==> src/rtl/alu_seq_pkg.sv <==
// Shared types and constants for the ALU command sequencer.
// The settle-load helper converts a cycle count into the timer's preload value.
package alu_seq_pkg;

   typedef enum logic [1:0] {
      IDLE   = 2'd0,
      SETTLE = 2'd1,
      RESP   = 2'd2
   } state_t;

   localparam int ALU_W = 16;
   localparam int OPC_W = 3;
   localparam logic [OPC_W-1:0] OPC_RESET = 3'd7;
   localparam int SETTLE_W = 8;

   // The timer counts down to zero inclusive, so N held cycles preload N-1.
   function automatic logic [SETTLE_W-1:0] settle_load(input int cycles);
      return SETTLE_W'(cycles - 1);
   endfunction

endpackage

==> src/rtl/alu_seq_settle_timer.sv <==
// Loadable down-counter that measures how long the ALU inputs have been held.
// done is high whenever the count has reached zero.
module alu_seq_settle_timer
   import alu_seq_pkg::*;
#(
   parameter int W = SETTLE_W
) (
   input  logic         clk,
   input  logic         rst_n,
   input  logic         load,
   input  logic         en,
   input  logic [W-1:0] load_val,
   output logic         done
);

   logic [W-1:0] count;

   always_ff @(posedge clk) begin
      if (!rst_n) begin
         count <= '0;
      end else if (load) begin
         count <= load_val;
      end else if (en && (count != '0)) begin
         count <= count - W'(1);
      end
   end

   assign done = (count == '0);

endmodule

==> src/rtl/alu_sequencer.sv <==
// Clocked command front-end for the combinational ALU: registers operands,
// waits a settle window, captures the result and returns it with flag checking.
module alu_sequencer
   import alu_seq_pkg::*;
#(
   parameter int WIDTH         = ALU_W,
   parameter int SETTLE_CYCLES = 4
) (
   input  logic             clk,
   input  logic             rst_n,
   input  logic             cmd_valid,
   output logic             cmd_ready,
   input  logic [OPC_W-1:0] cmd_opc,
   input  logic [WIDTH-1:0] cmd_a,
   input  logic [WIDTH-1:0] cmd_b,
   input  logic             cmd_c,
   input  logic             cmd_use_acc,
   output logic [WIDTH-1:0] alu_inA,
   output logic [WIDTH-1:0] alu_inB,
   output logic             alu_inC,
   output logic [OPC_W-1:0] alu_opc,
   input  logic [WIDTH-1:0] alu_outW,
   input  logic             alu_zer,
   input  logic             alu_neg,
   output logic             rsp_valid,
   input  logic             rsp_ready,
   output logic [WIDTH-1:0] rsp_w,
   output logic             rsp_zer,
   output logic             rsp_neg,
   output logic             flag_err,
   output logic [15:0]      op_count,
   output logic             busy
);

   // Handshakes: a transfer happens on a rising edge where valid and ready are
   // both 1. The sender holds its payload stable while valid is high; valid never
   // depends combinationally on ready, and ready here comes from registered state.

   localparam logic [SETTLE_W-1:0] SETTLE_LOAD = settle_load(SETTLE_CYCLES);

   state_t           state, state_nxt;
   logic             accept, capture, rsp_hs;
   logic             timer_done;
   logic [WIDTH-1:0] acc;
   logic             exp_zer, exp_neg, flags_bad;

   always_ff @(posedge clk) begin
      if (!rst_n) begin
         state <= IDLE;
      end else begin
         state <= state_nxt;
      end
   end

   always_comb begin
      state_nxt = state;
      accept    = 1'b0;
      capture   = 1'b0;
      rsp_hs    = 1'b0;
      case (state)
         IDLE: begin
            if (cmd_valid) begin
               accept    = 1'b1;
               state_nxt = SETTLE;
            end
         end
         SETTLE: begin
            if (timer_done) begin
               capture   = 1'b1;
               state_nxt = RESP;
            end
         end
         RESP: begin
            if (rsp_ready) begin
               rsp_hs    = 1'b1;
               state_nxt = IDLE;
            end
         end
         default: state_nxt = IDLE;
      endcase
   end

   assign cmd_ready = (state == IDLE) && rst_n;
   assign busy      = (state != IDLE);

   alu_seq_settle_timer #(
      .W (SETTLE_W)
   ) u_settle_timer (
      .clk      (clk),
      .rst_n    (rst_n),
      .load     (accept),
      .en       (state == SETTLE),
      .load_val (SETTLE_LOAD),
      .done     (timer_done)
   );

   // Expected flags derived from the captured word; only used for the sticky check.
   assign exp_zer   = (alu_outW == '0);
   assign exp_neg   = alu_outW[WIDTH-1];
   assign flags_bad = (alu_zer != exp_zer) || (alu_neg != exp_neg);

   always_ff @(posedge clk) begin
      if (!rst_n) begin
         alu_inA   <= '0;
         alu_inB   <= '0;
         alu_inC   <= 1'b0;
         alu_opc   <= OPC_RESET;
         rsp_valid <= 1'b0;
         rsp_w     <= '0;
         rsp_zer   <= 1'b0;
         rsp_neg   <= 1'b0;
         flag_err  <= 1'b0;
         op_count  <= '0;
         acc       <= '0;
      end else begin
         if (accept) begin
            alu_inA <= cmd_use_acc ? acc : cmd_a;
            alu_inB <= cmd_b;
            alu_inC <= cmd_c;
            alu_opc <= cmd_opc;
         end
         if (capture) begin
            rsp_w     <= alu_outW;
            rsp_zer   <= alu_zer;
            rsp_neg   <= alu_neg;
            rsp_valid <= 1'b1;
            if (flags_bad) begin
               flag_err <= 1'b1;
            end
         end
         // The accumulator follows delivered results only, never raw captures.
         if (rsp_hs) begin
            acc       <= rsp_w;
            op_count  <= op_count + 16'd1;
            rsp_valid <= 1'b0;
         end
      end
   end

endmodule

==> config.mk <==
export PLATFORM = ihp-sg13g2
export DESIGN_NAME = alu_sequencer
export DESIGN_NICKNAME = d
export VERILOG_FILES = /design/src/rtl/alu_seq_pkg.sv /design/src/rtl/alu_seq_settle_timer.sv /design/src/rtl/alu_sequencer.sv
export SDC_FILE = /design/constraint.sdc
export NUM_CORES = 1
export LEC_CHECK = 0
export ABC_AREA = 0
export BUFFER_PORTS_ARGS = -buffer_cell sg13g2_buf_1
export CAP_MARGIN = 20
export CELL_PAD_IN_SITES_DETAIL_PLACEMENT = 0
export CELL_PAD_IN_SITES_GLOBAL_PLACEMENT = 2
export CORE_MARGIN = 22
export CORE_UTILIZATION = 35
export CTS_CLUSTER_DIAMETER = 80
export DETAILED_ROUTE_END_ITERATION = 6
export PLACE_DENSITY = 0.83
export SYNTH_ARGS = -nofsm -noshare
export SYNTH_HDL_FRONTEND = slang
export SYNTH_SLANG_ARGS = --single-unit
==> constraint.sdc <==
create_clock -name clk -period 1.9 [get_ports clk]
set_clock_uncertainty 0.05 [all_clocks]
set_input_delay 0.475 -clock clk [delete_from_list [all_inputs] [get_ports clk]]
set_output_delay 0.475 -clock clk [all_outputs]
set_load 0.02 [all_outputs]
==> ihp-sg13g2_excerpts/config.mk <==
# From ihp-sg13g2/config.mk (excerpt)
# A value set with ?= is a default, which the design's own settings replace.
export DONT_USE_CELLS += \
sg13g2_lgcp_1 \
sg13g2_sighold \
sg13g2_slgcp_1 \
sg13g2_dfrbp_2
export MIN_ROUTING_LAYER    ?= Metal2
export MAX_ROUTING_LAYER    ?= Metal5
==> ihp-sg13g2_excerpts/tech.lef <==
# From ihp-sg13g2/lef/sg13g2_tech.lef (excerpt)
LAYER Metal2
  TYPE ROUTING ;
  DIRECTION VERTICAL ;
  PITCH 0.48 ;
  WIDTH 0.20 ;
END Metal2
LAYER Metal3
  TYPE ROUTING ;
  DIRECTION HORIZONTAL ;
  PITCH 0.42 ;
  WIDTH 0.20 ;
END Metal3
LAYER Metal4
  TYPE ROUTING ;
  DIRECTION VERTICAL ;
  PITCH 0.48 ;
  WIDTH 0.20 ;
END Metal4
LAYER Metal5
  TYPE ROUTING ;
  DIRECTION HORIZONTAL ;
  PITCH 0.42 ;
  WIDTH 0.20 ;
END Metal5
# From ihp-sg13g2/lef/sg13g2_stdcell.lef (excerpt)
SITE CoreSite
  CLASS CORE ;
  SIZE 0.48 BY 3.78 ;
END CoreSite
==> ihp-sg13g2_excerpts/setRC.tcl <==
# From ihp-sg13g2/setRC.tcl (excerpt)
# kohm/um and pF/um, for estimates until the routed wires are extracted.
set_layer_rc -layer Metal2 -resistance 2.53519E-03 -capacitance 1.69121E-04
set_layer_rc -layer Metal3 -resistance 1.54329E-03 -capacitance 1.82832E-04
set_layer_rc -layer Metal4 -resistance 6.31424E-04 -capacitance 1.66454E-04
set_layer_rc -layer Metal5 -resistance 6.84051E-04 -capacitance 8.57431E-05
set_wire_rc -signal -resistance 2.07259E-03 -capacitance 1.73072E-04
set_wire_rc -clock -resistance 2.48603E-03 -capacitance 1.44812E-04
==> ihp-sg13g2_excerpts/cells.lib <==
/* Parts of the Liberty data used for synthesis and timing (excerpt, values as in the source).
   Cells: for some kinds of gate, the type with the most instances after synthesis of run 1. It also
   covers part of the worst setup path after layout of run 1. Delay tables are given for some arcs
   of that path, cut to the rows and columns near its slews and loads. The other tables are samples,
   cut to their first index points. Other cells, attributes and tables are omitted. */
/* ihp-sg13g2/lib/sg13g2_stdcell_typ_1p20V_25C.lib */
library (sg13g2_stdcell_typ_1p20V_25C) {
  delay_model : table_lookup;
  capacitive_load_unit (1,pf);
  leakage_power_unit : "1pW";
  time_unit : "1ns";
  voltage_unit : "1V";
  input_threshold_pct_fall : 50;
  input_threshold_pct_rise : 50;
  nom_temperature : 25;
  nom_voltage : 1.2;
  output_threshold_pct_fall : 50;
  output_threshold_pct_rise : 50;
  slew_lower_threshold_pct_fall : 20;
  slew_lower_threshold_pct_rise : 20;
  slew_upper_threshold_pct_fall : 80;
  slew_upper_threshold_pct_rise : 80;
  operating_conditions (sg13g2_stdcell_typ_1p20V_25C) {
    process : 1;
    temperature : 25;
    voltage : 1.2;
  }
  lu_table_template (TIMING_DELAY_7x7ds1) {
    variable_1 : input_net_transition;
    variable_2 : total_output_net_capacitance;
  }
  power_lut_template (passive_POWER_7x1ds1) {
    variable_1 : input_transition_time;
  }
  cell (sg13g2_a21oi_1) {
    area : 9.072;
    cell_leakage_power : 114.477;
    pin (Y) {
      direction : "output";
      function : "!((A1*A2)+B1)";
      max_capacitance : 0.3;
    }
    pin (A1) {
      direction : "input";
      capacitance : 0.00301392;
    }
    pin (A2) {
      direction : "input";
      capacitance : 0.00304949;
    }
    pin (B1) {
      direction : "input";
      capacitance : 0.00287829;
    }
  }
  cell (sg13g2_buf_1) {
    area : 7.2576;
    pin (X) {
      direction : "output";
      function : "A";
      max_capacitance : 0.3;
      timing () {
        related_pin : "A";
        timing_sense : positive_unate;
        timing_type : combinational;
        cell_rise (TIMING_DELAY_7x7ds1) {
          index_1 ("0.0186, 0.0966");
          index_2 ("0.001, 0.0234, 0.039");
          values ( \
            "0.0497009, 0.115315, 0.158891", \
            "0.0829743, 0.149228, 0.192875" \
          );
        }
      }
    }
    pin (A) {
      direction : "input";
      capacitance : 0.00226339;
    }
  }
  cell (sg13g2_dfrbpq_1) {
    area : 48.9888;
    cell_leakage_power : 510.516;
    pin (Q) {
      direction : "output";
      function : "IQ";
      max_capacitance : 0.3;
      timing () {
        related_pin : "CLK";
        timing_sense : non_unate;
        timing_type : rising_edge;
        cell_fall (TIMING_DELAY_7x7ds1) {
          index_1 ("0.0186, 0.0966");
          index_2 ("0.001, 0.0234, 0.039");
          values ( \
            "0.154285, 0.209118, 0.243731", \
            "0.191894, 0.246853, 0.281603" \
          );
        }
      }
    }
    pin (CLK) {
      direction : "input";
      capacitance : 0.00276968;
      internal_power () {
        rise_power (passive_POWER_7x1ds1) {
          index_1 ("0.0186, 0.0966");
          values ( \
            "0.0110468, 0.0106605" \
          );
        }
      }
    }
    pin (D) {
      direction : "input";
      capacitance : 0.00141962;
    }
    pin (RESET_B) {
      direction : "input";
      capacitance : 0.00508666;
    }
    ff (IQ,IQN) {
      clear : "RESET_B'";
      clocked_on : "CLK";
      next_state : "D";
    }
  }
  cell (sg13g2_inv_1) {
    area : 5.4432;
    pin (Y) {
      direction : "output";
      function : "!(A)";
      max_capacitance : 0.3;
      timing () {
        related_pin : "A";
        timing_sense : negative_unate;
        timing_type : combinational;
        cell_fall (TIMING_DELAY_7x7ds1) {
          index_1 ("0.0966, 0.174, 0.3294");
          index_2 ("0.001, 0.0234");
          values ( \
            "0.0396842, 0.11785", \
            "0.0504068, 0.151895", \
            "0.0639681, 0.20284" \
          );
        }
      }
    }
    pin (A) {
      direction : "input";
      capacitance : 0.00286745;
    }
  }
  cell (sg13g2_nand2_1) {
    area : 7.2576;
    cell_leakage_power : 81.2456;
    pin (Y) {
      direction : "output";
      function : "!(A*B)";
      max_capacitance : 0.3;
    }
    pin (A) {
      direction : "input";
      capacitance : 0.00288593;
    }
    pin (B) {
      direction : "input";
      capacitance : 0.00297812;
    }
  }
  cell (sg13g2_nor2_1) {
    area : 7.2576;
    cell_leakage_power : 82.9235;
    pin (Y) {
      direction : "output";
      function : "!(A+B)";
      max_capacitance : 0.3;
      timing () {
        related_pin : "A";
        timing_sense : negative_unate;
        timing_type : combinational;
        cell_rise (TIMING_DELAY_7x7ds1) {
          index_1 ("0.0186, 0.0966");
          index_2 ("0.001, 0.0234");
          values ( \
            "0.0419479, 0.172917", \
            "0.0656106, 0.20404" \
          );
        }
      }
      timing () {
        related_pin : "B";
        timing_sense : negative_unate;
        timing_type : combinational;
        cell_rise (TIMING_DELAY_7x7ds1) {
          index_1 ("0.0186, 0.0966");
          index_2 ("0.001, 0.0234");
          values ( \
            "0.0354437, 0.167884", \
            "0.0583183, 0.203188" \
          );
        }
      }
    }
    pin (A) {
      direction : "input";
      capacitance : 0.00304068;
    }
    pin (B) {
      direction : "input";
      capacitance : 0.00291906;
    }
  }
}
=== Word level (Yosys, flattened, before mapping) ===
Index checks and enable logic that the tools add are counted.
Widths: inputs -> output; s select.

* Flip-flop bits (word level): 98
* Input bits: 59
* Output and inout bits: 74
* Logic and storage cells: 50

* $add $sub $neg: 2
* Equal/unequal tests: 7
* Multiplexer cells: 13
* Bitwise gates (word level): 1
* Reductions and logical operators: 13

{| class="wikitable"
|+ Operator list
! kind !! number
|-
| $add 16x1->16 const B || 1
|-
| $logic_not 16->1 || 1
|-
| $mux 16 || 1
|-
| $mux 2 || 5
|-
| $logic_not 8->1 || 1
|-
| $reduce_bool 8->1 || 1
|-
| $sub 8x1->8 const B || 1
|-
| $mux 1 || 6
|-
| $ne 2x2->1 const B || 3
|-
| $pmux 2 s3 || 1
|-
| $reduce_bool 2->1 || 2
|-
| $reduce_or 2->1 || 2
|-
| $reduce_and 3->1 || 1
|-
| $eq 2x1->1 const B || 1
|-
| $eq 2x2->1 const B || 1
|-
| $logic_and 1x1->1 || 2
|-
| $logic_not 2->1 || 1
|-
| $ne 1x1->1 || 2
|-
| $reduce_and 2->1 || 1
|-
| $logic_or 1x1->1 || 1
|-
| $not 1->1 || 1
|}

=== Logic depth before layout (Yosys ltp) ===
Gate-level depths: netlist of run 1.

* Word-level depth: 4
* Mapped depth: 6
* Depth with buffers taken out: 4

=== Cells and area by module ===
A second synthesis of run 1 with hierarchy kept.

* Cells, all modules: 485
* Area total of the unflattened synthesis: 8518.5 um^2

{| class="wikitable"
|+ Modules (own cells, without submodules)
! module !! times used !! cells an instance !! area an instance (um^2) !! seq. area each (um^2)
|-
| alu_sequencer || 1 || 426 || 7638.6 || 4409.0
|-
| alu_seq_settle_timer || 1 || 59 || 879.9 || 391.9
|}

=== Least setup slack after synthesis of run 1 ===
Ideal clock, no wire load.

* Kind: input -> output
* Start: input rst_n
* End: output cmd_ready
* Data arrival time: 980 ps
* Data required time: 1375 ps
* Setup slack: 395 ps
* Stages on the path: 4
* Buffers on the path: 2
* Cells stage by stage: buf_2 -> inv_1 -> buf_1 -> nor2_1

* Word-level cells in the longest chain between the ends: 1

{| class="wikitable"
|+ RTL lines
! what !! line !! text
|-
| start: declaration || alu_sequencer.sv:10 || <nowiki>input logic rst_n,</nowiki>
|-
| $logic_and 1x1->1 || alu_sequencer.sv:83 || <nowiki>assign cmd_ready = (state == IDLE) && rst_n;</nowiki>
|-
| end: declaration || alu_sequencer.sv:12 || <nowiki>output logic cmd_ready,</nowiki>
|}

No other way between the ends.

=== Worst setup path after layout of run 1 ===
* Start: register state[1]
* End: output cmd_ready

* Word-level cells in the longest chain between the ends: 2

{| class="wikitable"
|+ RTL lines
! what !! line !! text
|-
| start: declaration || alu_sequencer.sv:41 || <nowiki>state_t state, state_nxt;</nowiki>
|-
| start signal: assignment || alu_sequencer.sv:51 || <nowiki>state <= state_nxt;</nowiki>
|-
| $logic_not 2->1 || alu_sequencer.sv:83 ||
|-
| $logic_and 1x1->1 || alu_sequencer.sv:83 ||
|}

No other way between the ends.

=== Cells and area after synthesis of run 1, for the excerpt's cell types ===
{| class="wikitable"
|+ Cells by type
! cell type !! number !! area of all instances (um^2)
|-
| dfrbpq_1 || 98 || 4800.9
|-
| nand2_1 || 90 || 653.2
|-
| a21oi_1 || 70 || 635.0
|-
| nor2_1 || 52 || 377.4
|-
| buf_1 || 20 || 145.2
|-
| inv_1 || 11 || 59.9
|-
| other types (26) || 154 || 1774.5
|-
| all cells || 495 || 8446.0
|}

=== Cell delays on the worst setup path of the routed design of run 1 ===
Extracted parasitics: loads include the wires, and delays are computed at the effective capacitance, not at the whole load.

* Kind: register -> output
* Launch clock arrival: 0.2956 ns

{| class="wikitable"
|+ Arcs
! cell type !! arc !! edge in and out !! input wire delay (ns) !! input slew (ns) !! fanout !! load capacitance (pF) !! arc delay (ns)
|-
| dfrbpq_1 || CLK to Q || rise to fall || 0.0000 || 0.0293 || 5 || 0.0206 || 0.2072
|-
| nor2_1 || A to Y || fall to rise || 0.0004 || 0.0709 || 4 || 0.0209 || 0.1783
|-
| inv_1 || A to Y || rise to fall || 0.0002 || 0.1888 || 2 || 0.0074 || 0.0818
|-
| nor2_1 || B to Y || fall to rise || 0.0001 || 0.0573 || 1 || 0.0031 || 0.0596
|-
| buf_1 || A to X || rise to rise || 0.0000 || 0.0547 || 1 || 0.0232 || 0.1302
|}

* Data arrival time: 0.9536 ns
* Data required time: 1.3750 ns
* Setup slack: 0.4214 ns

==> results.yml, run 1 <==
clocking:
  postCtsSetupBuffers: 0
  clock_path_buffers: 2
  clkTransAtPathRegs_ns: 0.03
  cts_buffers: 17
  cts_tree: "done"
  ctsRootBufferMaster: "buf_8"
  hold_buffers: 0
  cts.sinks: 98
  cts_htree_levels: 4
  clk_latency_ns: 0.30
  cts_resized: 0
synthesis:
  synth-seq-cells: 98
  synth_area_um2: 8450
  ys_warn_count: 1
  yosysTopAreaCell: "dfrbpq_1"
  synth_ff_type: "dfrbpq_1"
  yosys.area.top_type_share: 0.568
  synth_most_common_cell: "dfrbpq_1"
  ys_types: 32
  seq_area_frac_synth: 0.568
  ys_top_cells_by_count: "dfrbpq_1 (98), nand2_1 (90), a21oi_1 (70)"
  synthTopCellsByArea: "dfrbpq_1 (57%), nand2_1 (7.7%), a21oi_1 (7.5%), nor2_1 (4.5%), mux2_1 (4.3%)"
  synthCells: 495
  syn_area_per_cell_um2: 17.1
drt:
  drtIter0Drc: 162
  vias: 3917
  dr_wl_metal4_um: 198
  vias_per_cell: 5.11
  first_pass_iters: 4
  wire_per_inst_um: 23.6
  maxUsedRoutingLayer: "Metal4"
  wirelength_um: 18100
  dr_wl_metal3_um: 8010
  drc: 0
  antenna_left: 0
  wl_metal2_um: 9910
timing:
  post-route-period-util: 0.778
  finalSetupViolCount: 0
  finalHoldViolCount: 0
  finalSetupTns_ns: 0
  period_minus_slack_ns: 1.48
  rsz0062_at_grt: "no"
  drv_slew: 0
  drv_fanout: 1
  max_freq_mhz: 676
  worst_slew_pin_slew_ns: 0.398
  max-slew-margin-rel: 0.841
final_layout:
  stdcell_count: 766
  antenna_cells: 0
  synthToLayoutAreaGrowth_pct: 29.9
  drive_gt1_frac: 0.0431
  postLayoutCellArea_um2: 11000
  nNetsFinal: 813
die:
  n_tap_cell: 0
  die_x_um: 199
  rows: 40
  core_area_um2: 23400
  die_h_um: 199
  ios: 133
  initial_core_util: 0.360
  die_area_um2: 39700
grt:
  grt_first_pass_wirelength_um: 28200
  grt_max_degree: 17
  track_usage: 0.0631
  grt_pass1_vias: 4231
  grt-ovfl-total: 0
  antenna_found_initial: 0
flow_run:
  drv_cap: 0
min_path:
  min_path_type: "reg2reg"
  min-delay-start: "u_settle_timer.count[7]"
  hold_depth: 2
  hold-path-endpoint: "u_settle_timer.count[7]"
worst_setup_path:
  end_kind: "output pin"
  r2r_start: "u_settle_timer.count[3]"
  crit_arrival_ns: 0.95
  critPathKind: "reg2out"
  rrSetupSlack_ns: 0.47
  startpoint_type: "register"
  timing.rr.end: "rsp_valid"
  reg2reg_depth: 4
  worstPathRequired_ns: 1.37
  cp_max_fo: 5
placed_design:
  gp_congestion: 0.525
  placed_cells: 735
  postPlaceCellArea_um2: 10100
  hpwl_um: 15200
  port_buffers: 132
power_and_ir_drop:
  ir_drop_mv: 13.3
  p_leak_nw: 822
  power_density_nw_per_um2: 479
status:
  outcome: "finished, violations left"
  violations: "max-fanout violations"
[metal layers]
| layer | vias to the layer above | global-route usage |
|---|---|---|
| Metal5 | - | 0 |
| Metal4 | 0 | 0.00192 |
| Metal3 | 26 | 0.0993 |
| Metal2 | 1715 | 0.158 |
| Metal1 | 2176 | - |
[metrics by stage]
step	total power, mW	worst slack [ns]	utilization	hold WS, ns
after floorplan	3.23	0.395	-	0.214
after global placement	3.38	0.438	0.433	0.227
after detailed placement	3.38	0.374	0.433	0.231
after CTS	5.31	0.401	0.468	0.240
after global routing	5.44	0.270	0.468	0.259
final	5.26	0.421	0.468	0.236
[critical path, stage by stage (launching register included)]
cell and delay (ns):
dfrbpq_1 0.21, nor2_1 0.18, inv_1 0.08, nor2_1 0.06
buf_1 0.13
[placed cells by master, fill, tap and decap left out, types with 3 or more instances in the layout]
cell,instances
nand3b_1,3
buf_1,175
nand2_2,11
tiehi,98
mux2_1,20
nand3_1,28
nand4_1,4
buf_16,16
nand2_1,90
and2_1,5
nand2b_1,3
o21ai_1,13
nor4_1,4
a21oi_1,70
inv_1,25
nor3_1,21
dfrbpq_1,98
xnor2_1,4
xor2_1,4
nor2_1,52
or3_1,7
[flip-flops by register name, indices dropped and copies added, names as in the netlist]
name	flops
flag_err	1
alu_inA	16
rsp_zer	1
acc	16
u_settle_timer.count	8
rsp_neg	1
rsp_valid	1
alu_inB	16
alu_opc	3
rsp_w	16
alu_inC	1
op_count	16
state	2
[cells by family after synthesis]
group,share of synthesized area
muxes,0.0430
xor gates and xnor gates,0.0137
AOI/OAI and AO/OA,0.0924
other,0.000859
and+or+nand+nor,0.237
buffers and inverters,0.0445
DFF,0.568
[layout make-up]
class,instances,area [um2]
Sequential cell,98,4800
Fill cell,1434,12500
Timing Repair Buffer,178,1310
Clock inverter,14,76.2
Tie cell,98,711
Inverter,11,59.9
Multi-Input combinational cell,350,3260
Clock buffer,17,749
[how the worst max path moves through the flow]
stage,startpoint,end,slack [ns],cells after the start
2_1_floorplan,rst_n,cmd_ready,0.39,4
3_3_place_gp,rsp_ready,op_count[9],0.44,6
4_1_cts,state[1],cmd_ready,0.40,4
5_1_grt,state[1],cmd_ready,0.27,4
6_report,state[1],cmd_ready,0.42,4
3_5_place_dp,rsp_ready,acc[11],0.37,7
[report_power, final]
part           total [mW]  switching [mW]  internal [mW]
Sequential           2.95          0.0369           2.91
Clock                1.91           0.627           1.28
Combinational       0.402           0.264          0.138
Power figures use the tool's default switching activity.
==> run 2: changes to the inputs <==
- ABC_AREA: 0 -> 1
- CORE_UTILIZATION: 35 -> 34
- clock period: 1.9 -> 1.45 ns (I/O delays scaled with it)
==> run 2 against run 1 <==
  * The flow still finishes with violations (max-fanout violations)
  * Sequential share of layout area increased by 0.77 points
  * Wire length down 3.0%
  * Via count is 3.6% lower
  * Non-clock buffer count increased by 27
  * Clock-buffer cell count did not move
  * Critical path depth grew 7
  * Global-route usage shrank 0.060 points
  * Hold slack got worse by 0.055 ns
  * Flip-flop and latch count unchanged
  * Worst setup slack lost 0.34 ns
  * Cell area fell by 1.7%
  * Clock power increased by 31%
==> results.yml, run 2 <==
timing:
  post-route-period-util: 0.945
  max-slew-margin-rel: 0.916
  worst_slew_pin_slew_ns: 0.210
  drv_fanout: 1
  rsz0062_at_grt: "yes"
  drv_slew: 0
  finalHoldViolCount: 0
  period_minus_slack_ns: 1.37
  finalSetupViolCount: 0
  max_freq_mhz: 730
synthesis:
  synthTopCellsByArea: "dfrbpq_1 (61%), a21oi_1 (11%), o21ai_1 (8.9%), inv_1 (4.0%), nor2b_1 (2.6%)"
  synth_area_um2: 7820
  ys_warn_count: 1
  yosysTopAreaCell: "dfrbpq_1"
  synthCells: 463
  ys_types: 24
  synth_most_common_cell: "dfrbpq_1"
  synth_ff_type: "dfrbpq_1"
  ys_top_cells_by_count: "dfrbpq_1 (98), a21oi_1 (96), o21ai_1 (77)"
  synth-seq-cells: 98
  yosys.area.top_type_share: 0.614
  syn_area_per_cell_um2: 16.9
  seq_area_frac_synth: 0.614
drt:
  vias: 3777
  drc: 0
  dr_wl_metal3_um: 7100
  dr_wl_metal4_um: 331
  vias_per_cell: 4.92
  antenna_left: 0
  wirelength_um: 17600
  drtIter0Drc: 151
  wl_metal2_um: 10100
  wire_per_inst_um: 22.9
  first_pass_iters: 4
final_layout:
  antenna_cells: 0
  nNetsFinal: 814
  final_core_util: 0.484
  drive_gt1_frac: 0.0691
  final_cell_mix: "buf_1 (184), dfrbpq_1 (98), tiehi (98)"
  n_fill_cell: 1359
  final_common_cell: "buf_1"
  stdcell_count: 767
  synthToLayoutAreaGrowth_pct: 38.0
min_path:
  min-delay-start: "cmd_opc[2]"
  hold-path-endpoint: "alu_opc[2]"
  min_path_type: "in2reg"
  hold_depth: 3
status:
  violations: "max-fanout violations"
  outcome: "finished, violations left"
die:
  die_h_um: 196
  rows: 39
  die_area_um2: 38300
  die_x_um: 196
  initial_core_util: 0.351
  ios: 133
  n_tap_cell: 0
  core_area_um2: 22300
grt:
  grt_first_pass_wirelength_um: 26800
  grt_pass1_vias: 3900
  grt_util_metal2: 0.168
  antenna_found_initial: 0
  track_usage: 0.0625
  grt-ovfl-total: 0
  grtUsagemetal4: 0
  busiest_layer: "Metal2"
  grt_max_degree: 17
  use_metal3: 0.0911
worst_setup_path:
  r2r_start: "state[0]"
  end_kind: "register"
  worstPathRequired_ns: 1.58
  cp_max_fo: 3
  rrSetupSlack_ns: 0.08
  crit_arrival_ns: 1.50
  timing.rr.end: "op_count[14]"
  reg2reg_depth: 11
  critPathKind: "reg2reg"
  startpoint_type: "register"
clocking:
  clkTransAtPathRegs_ns: 0.03
  cts_htree_levels: 4
  clk_latency_ns: 0.30
  cts.sinks: 98
  cts_tree: "done"
  cts_buffers: 17
  ctsRootBufferMaster: "buf_8"
  clock_path_buffers: 2
power_and_ir_drop:
  switching_power_mw: 1.33
  power_density_nw_per_um2: 665
  clock_power_share: 0.350
  p_sw_frac: 0.186
  p_comb_frac: 0.096
  p_int_mw: 5.84
  p_leak_nw: 766
  ir_drop_mv: 40.4
  p_seq_frac: 0.554
placed_design:
  hpwl_um: 14500
  placed_cells: 731
  port_buffers: 132
  gp_congestion: 0.534
flow_run:
  drv_cap: 0
==> run 2: cell types whose count changed in the layout (fill, tap and decap cells not counted), moves of 8 or more <==
cell / delta
nand2_1: -75
inv_1: +45
nand3_1: -23
mux2_1: -20
a21oi_1: +25
nor3_1: -8
nor2_1: -28
o21ai_1: +64
buf_1: +9
nor2b_1: +19
buf_2: +10
==> run 2: stage by stage <==
step / power [mW] / instance area, um2 / TNS [ns] / hold slack, ns / setup WS, ns
2_1_floorplan: 4.38 / 8520 / -0.332 / 0.222 / -0.114
3_3_place_gp: 4.67 / 9860 / -0.413 / 0.224 / -0.118
3_5_place_dp: 4.68 / 9860 / -0.639 / 0.225 / -0.144
4_1_cts: 7.23 / 10700 / 0 / 0.166 / 0.00958
5_1_grt: 7.45 / 10800 / -0.173 / 0.155 / -0.0506
6_report: 7.17 / 10800 / 0 / 0.181 / 0.0796
==> run 2: layout make-up <==
class,count,area (um2),share of cell area
flip-flops and latches,98,4800,0.445
multi-input cells,276,2520,0.233
repair buffers,205,1600,0.149
clock buffers,17,749,0.0695
tie cells,98,711,0.0660
inverters,59,327,0.0303
clock inverters,14,76.2,0.00707
==> run 2: worst max-delay path by stage <==
stage	start	to	slack (ns)	depth (start not counted)
after floorplan	rsp_ready	op_count[13]	-0.11	9
after global placement	rsp_ready	op_count[14]	-0.12	11
after detailed placement	rsp_ready	op_count[14]	-0.14	11
after CTS	u_settle_timer.count[1]	rsp_w[14]	0.01	11
after global routing	state[0]	op_count[14]	-0.05	11
final	state[0]	op_count[14]	0.08	11
==> run 2: power groups by stage <==
| stage | clock [mW] | combinational [mW] | sequential [mW] |
|---|---|---|---|
| CTS | 2.57 | 0.679 | 3.98 |
| finish | 2.51 | 0.686 | 3.97 |
| global placement | 0 | 0.666 | 4.00 |
| global route | 2.68 | 0.778 | 3.99 |
| floorplan | 0 | 0.289 | 4.09 |
| detailed placement | 0 | 0.673 | 4.01 |
==> run 2: cells by family (layout without fill, tap and decap cells) <==
family,Yosys count,after routing,synth area share
flops,98,98,0.614
compound gates,174,174,0.202
simple gates,101,101,0.112
other cells,1,98,0.000929
xor+xnor,1,1,0.00186
buf+inv,88,295,0.0687
==> run 2: worst max-delay path: stages, from the launching register on <==
cell and delay (ns):
dfrbpq_1 0.18, inv_2 0.04, nand3_1 0.11, nor2_2 0.08, nand4_1 0.14, nor3_2 0.11
nand4_1 0.11, buf_2 0.11, nor3_2 0.11, buf_2 0.11, o21ai_1 0.06, nor2b_1 0.06
==> run 2: metal layers <==
metal / part of all wire / vias up
Metal5: 0 / -
Metal4: 0.019 / 0
Metal3: 0.40 / 48
Metal2: 0.58 / 1601
Metal1: - / 2128
==> run 2: what timing repair did <==
| action | 4_1_cts | 5_1_grt |
|---|---|---|
| gates cloned | 0 | 0 |
| endpoints found under the hold margin | 0 | 0 |
| resized for setup | 1 | 15 |
| pin swaps | 0 | 4 |
| hold buffers | 0 | 0 |
| setup buffers | 0 | 5 |
| setup endpoints to repair | 9 | 23 |
==> run 3: changes to the inputs <==
- ABC_CLOCK_PERIOD_IN_PS: unset -> 1450
- SYNTH_HIERARCHICAL: unset -> 1
==> run 3 against run 2 <==
  * The run ends with max-fanout violations, negative setup slack unresolved
  * Critical path depth unchanged
  * Flip-flop and latch count is the same
  * Non-clock buffer count down 1
  * Core utilization down 0.97 points
  * Register-to-register slack lost 0.11 ns
  * Area after synthesis rose by 3.8%
  * Clock power about the same
  * Sequential power about the same
  * Critical endpoint is now op_count[15]
  * Largest cell class unchanged
==> results.yml, run 3 <==
status:
  outcome: "finished, violations left"
  violations: "max-fanout violations, negative setup slack"
clocking:
  clkTransAtPathRegs_ns: 0.03
  cts_tree: "done"
  cts_htree_levels: 4
  cts.sinks: 98
  clock_path_buffers: 2
  ctsRootBufferMaster: "buf_8"
  clk_latency_ns: 0.30
  cts_buffers: 17
synthesis:
  synth_ff_type: "dfrbpq_1"
  yosysTopAreaCell: "dfrbpq_1"
  seq_area_frac_synth: 0.592
  synthCells: 500
  ys_types: 24
  ys_top_cells_by_count: "dfrbpq_1 (98), a21oi_1 (94), o21ai_1 (83)"
  synth_most_common_cell: "dfrbpq_1"
  ys_warn_count: 4
  synth-seq-cells: 98
  yosys.area.top_type_share: 0.592
  synthTopCellsByArea: "dfrbpq_1 (59%), a21oi_1 (11%), o21ai_1 (9.3%), inv_1 (4.4%), nor2_1 (3.0%)"
  syn_area_per_cell_um2: 16.2
  synth_area_um2: 8110
flow_run:
  drv_cap: 0
drt:
  vias: 4022
  vias_per_cell: 4.98
  wirelength_um: 18300
  antenna_left: 0
  drc: 0
  wire_per_inst_um: 22.7
  first_pass_iters: 4
  drtIter0Drc: 151
timing:
  period_minus_slack_ns: 1.48
  post-route-period-util: 1.02
  drv_slew: 0
  max_freq_mhz: 676
  worst_slew_pin_slew_ns: 0.202
  finalHoldViolCount: 0
  rsz0062_at_grt: "yes"
  drv_fanout: 1
  max-slew-margin-rel: 0.919
  setup_ws_ns: -0.0285
  finalSetupTns_ns: -0.0561
  finalSetupViolCount: 2
final_layout:
  antenna_cells: 0
  stdcell_count: 808
  nNetsFinal: 855
  synthToLayoutAreaGrowth_pct: 36.1
  drive_gt1_frac: 0.0631
  final_cell_mix: "buf_1 (188), tiehi (100), dfrbpq_1 (97)"
  final_common_cell: "buf_1"
power_and_ir_drop:
  power_density_nw_per_um2: 654
  p_leak_nw: 805
  p_total_mw: 7.22
  ir_drop_mv: 7.15
grt:
  track_usage: 0.0626
  grt_pass1_vias: 4122
  antenna_found_initial: 0
  grt_first_pass_wirelength_um: 27500
  grt_max_degree: 17
  grt-ovfl-total: 0
placed_design:
  hpwl_um: 15100
  gp_congestion: 0.547
  port_buffers: 132
  placed_cells: 770
die:
  die_x_um: 198
  core_area_um2: 23300
  n_tap_cell: 0
  ios: 133
  die_h_um: 198
  rows: 40
  die_area_um2: 39400
  initial_core_util: 0.348
worst_setup_path:
  end_kind: "register"
  crit_arrival_ns: 1.61
  cp_max_fo: 4
  startpoint_type: "register"
  critPathKind: "reg2reg"
  worstPathRequired_ns: 1.58
min_path:
  min_path_type: "in2reg"
-- run 3: cell count changes after synthesis, sizes merged, moves of 3 or more --
cell   change
inv        +8
o21ai      +6
nor2      +10
nor3       +5
nand3      +7
nor4       -3
-- run 3: cells by family after synthesis --
group / synth area share
buffers and inverters: 0.0722
other: 0.00268
AO/OA/AOI/OAI: 0.198
AND/OR/NAND/NOR: 0.132
flip-flops: 0.592
XOR/XNOR: 0.00358
-- run 3: critical path: stages, from the launching register on --
cell,delay (ns)
dfrbpq_2,0.19
inv_4,0.03
nand3_1,0.10
nor2_2,0.09
nand4_1,0.15
nor3_2,0.14
nand4_1,0.11
buf_2,0.11
nor3_2,0.16
nand2_2,0.09
nand2b_1,0.05
nor2b_2,0.09
-- run 3: power breakdown --
| part | switching, mW | total, mW | internal, mW |
|---|---|---|---|
| clock network | 0.845 | 2.53 | 1.68 |
| registers | 0.0675 | 3.98 | 3.91 |
| logic | 0.470 | 0.718 | 0.248 |
| total | 1.38 | 7.22 | 5.84 |
-- run 3: what timing repair did --
action                                  CTS  global route
hold buffers                              0             0
resized for setup                         0            12
endpoints found under the setup margin    0            21
setup buffers                             0             7
-- run 3: layout make-up --
| class | count | area [um2] |
|---|---|---|
| Sequential cell | 98 | 4800 |
| Timing Repair Buffer | 204 | 1540 |
| Multi-Input combinational cell | 302 | 2730 |
| Clock buffer | 17 | 749 |
| Tie cell | 106 | 769 |
| Fill cell | 1446 | 12300 |
| Inverter | 67 | 374 |
| Clock inverter | 14 | 76.2 |
-- run 3: final timing paths --
check	start	endpoint	slack, ns	cells past startpoint
worst max-delay path	state[0]	op_count[15]	-0.03	11
worst min register to register	alu_inB[4]	alu_inB[4]	0.23	2
worst max register to register	state[0]	op_count[15]	-0.03	11
worst min-delay path	alu_zer	rsp_zer	0.21	3
-- run 3: layer usage --
layer   global-route usage  vias up  wire length [um]
Metal1                   -     2237                 -
Metal3               0.105       30              8650
Metal4                   0        0               170
Metal5                   0        -                 0
Metal2               0.150     1755              9510
-- run 3: stage by stage --
stage	setup WS (ns)	hold slack, ns	area [um2]	utilization
5_1_grt	-0.125	0.207	11000	0.474
4_1_cts	0.0264	0.192	11000	0.470
3_5_place_dp	-0.184	0.230	10100	0.435
6_report	-0.0285	0.210	11000	0.474
3_3_place_gp	-0.129	0.223	10100	0.435
2_1_floorplan	-0.114	0.225	8870	-
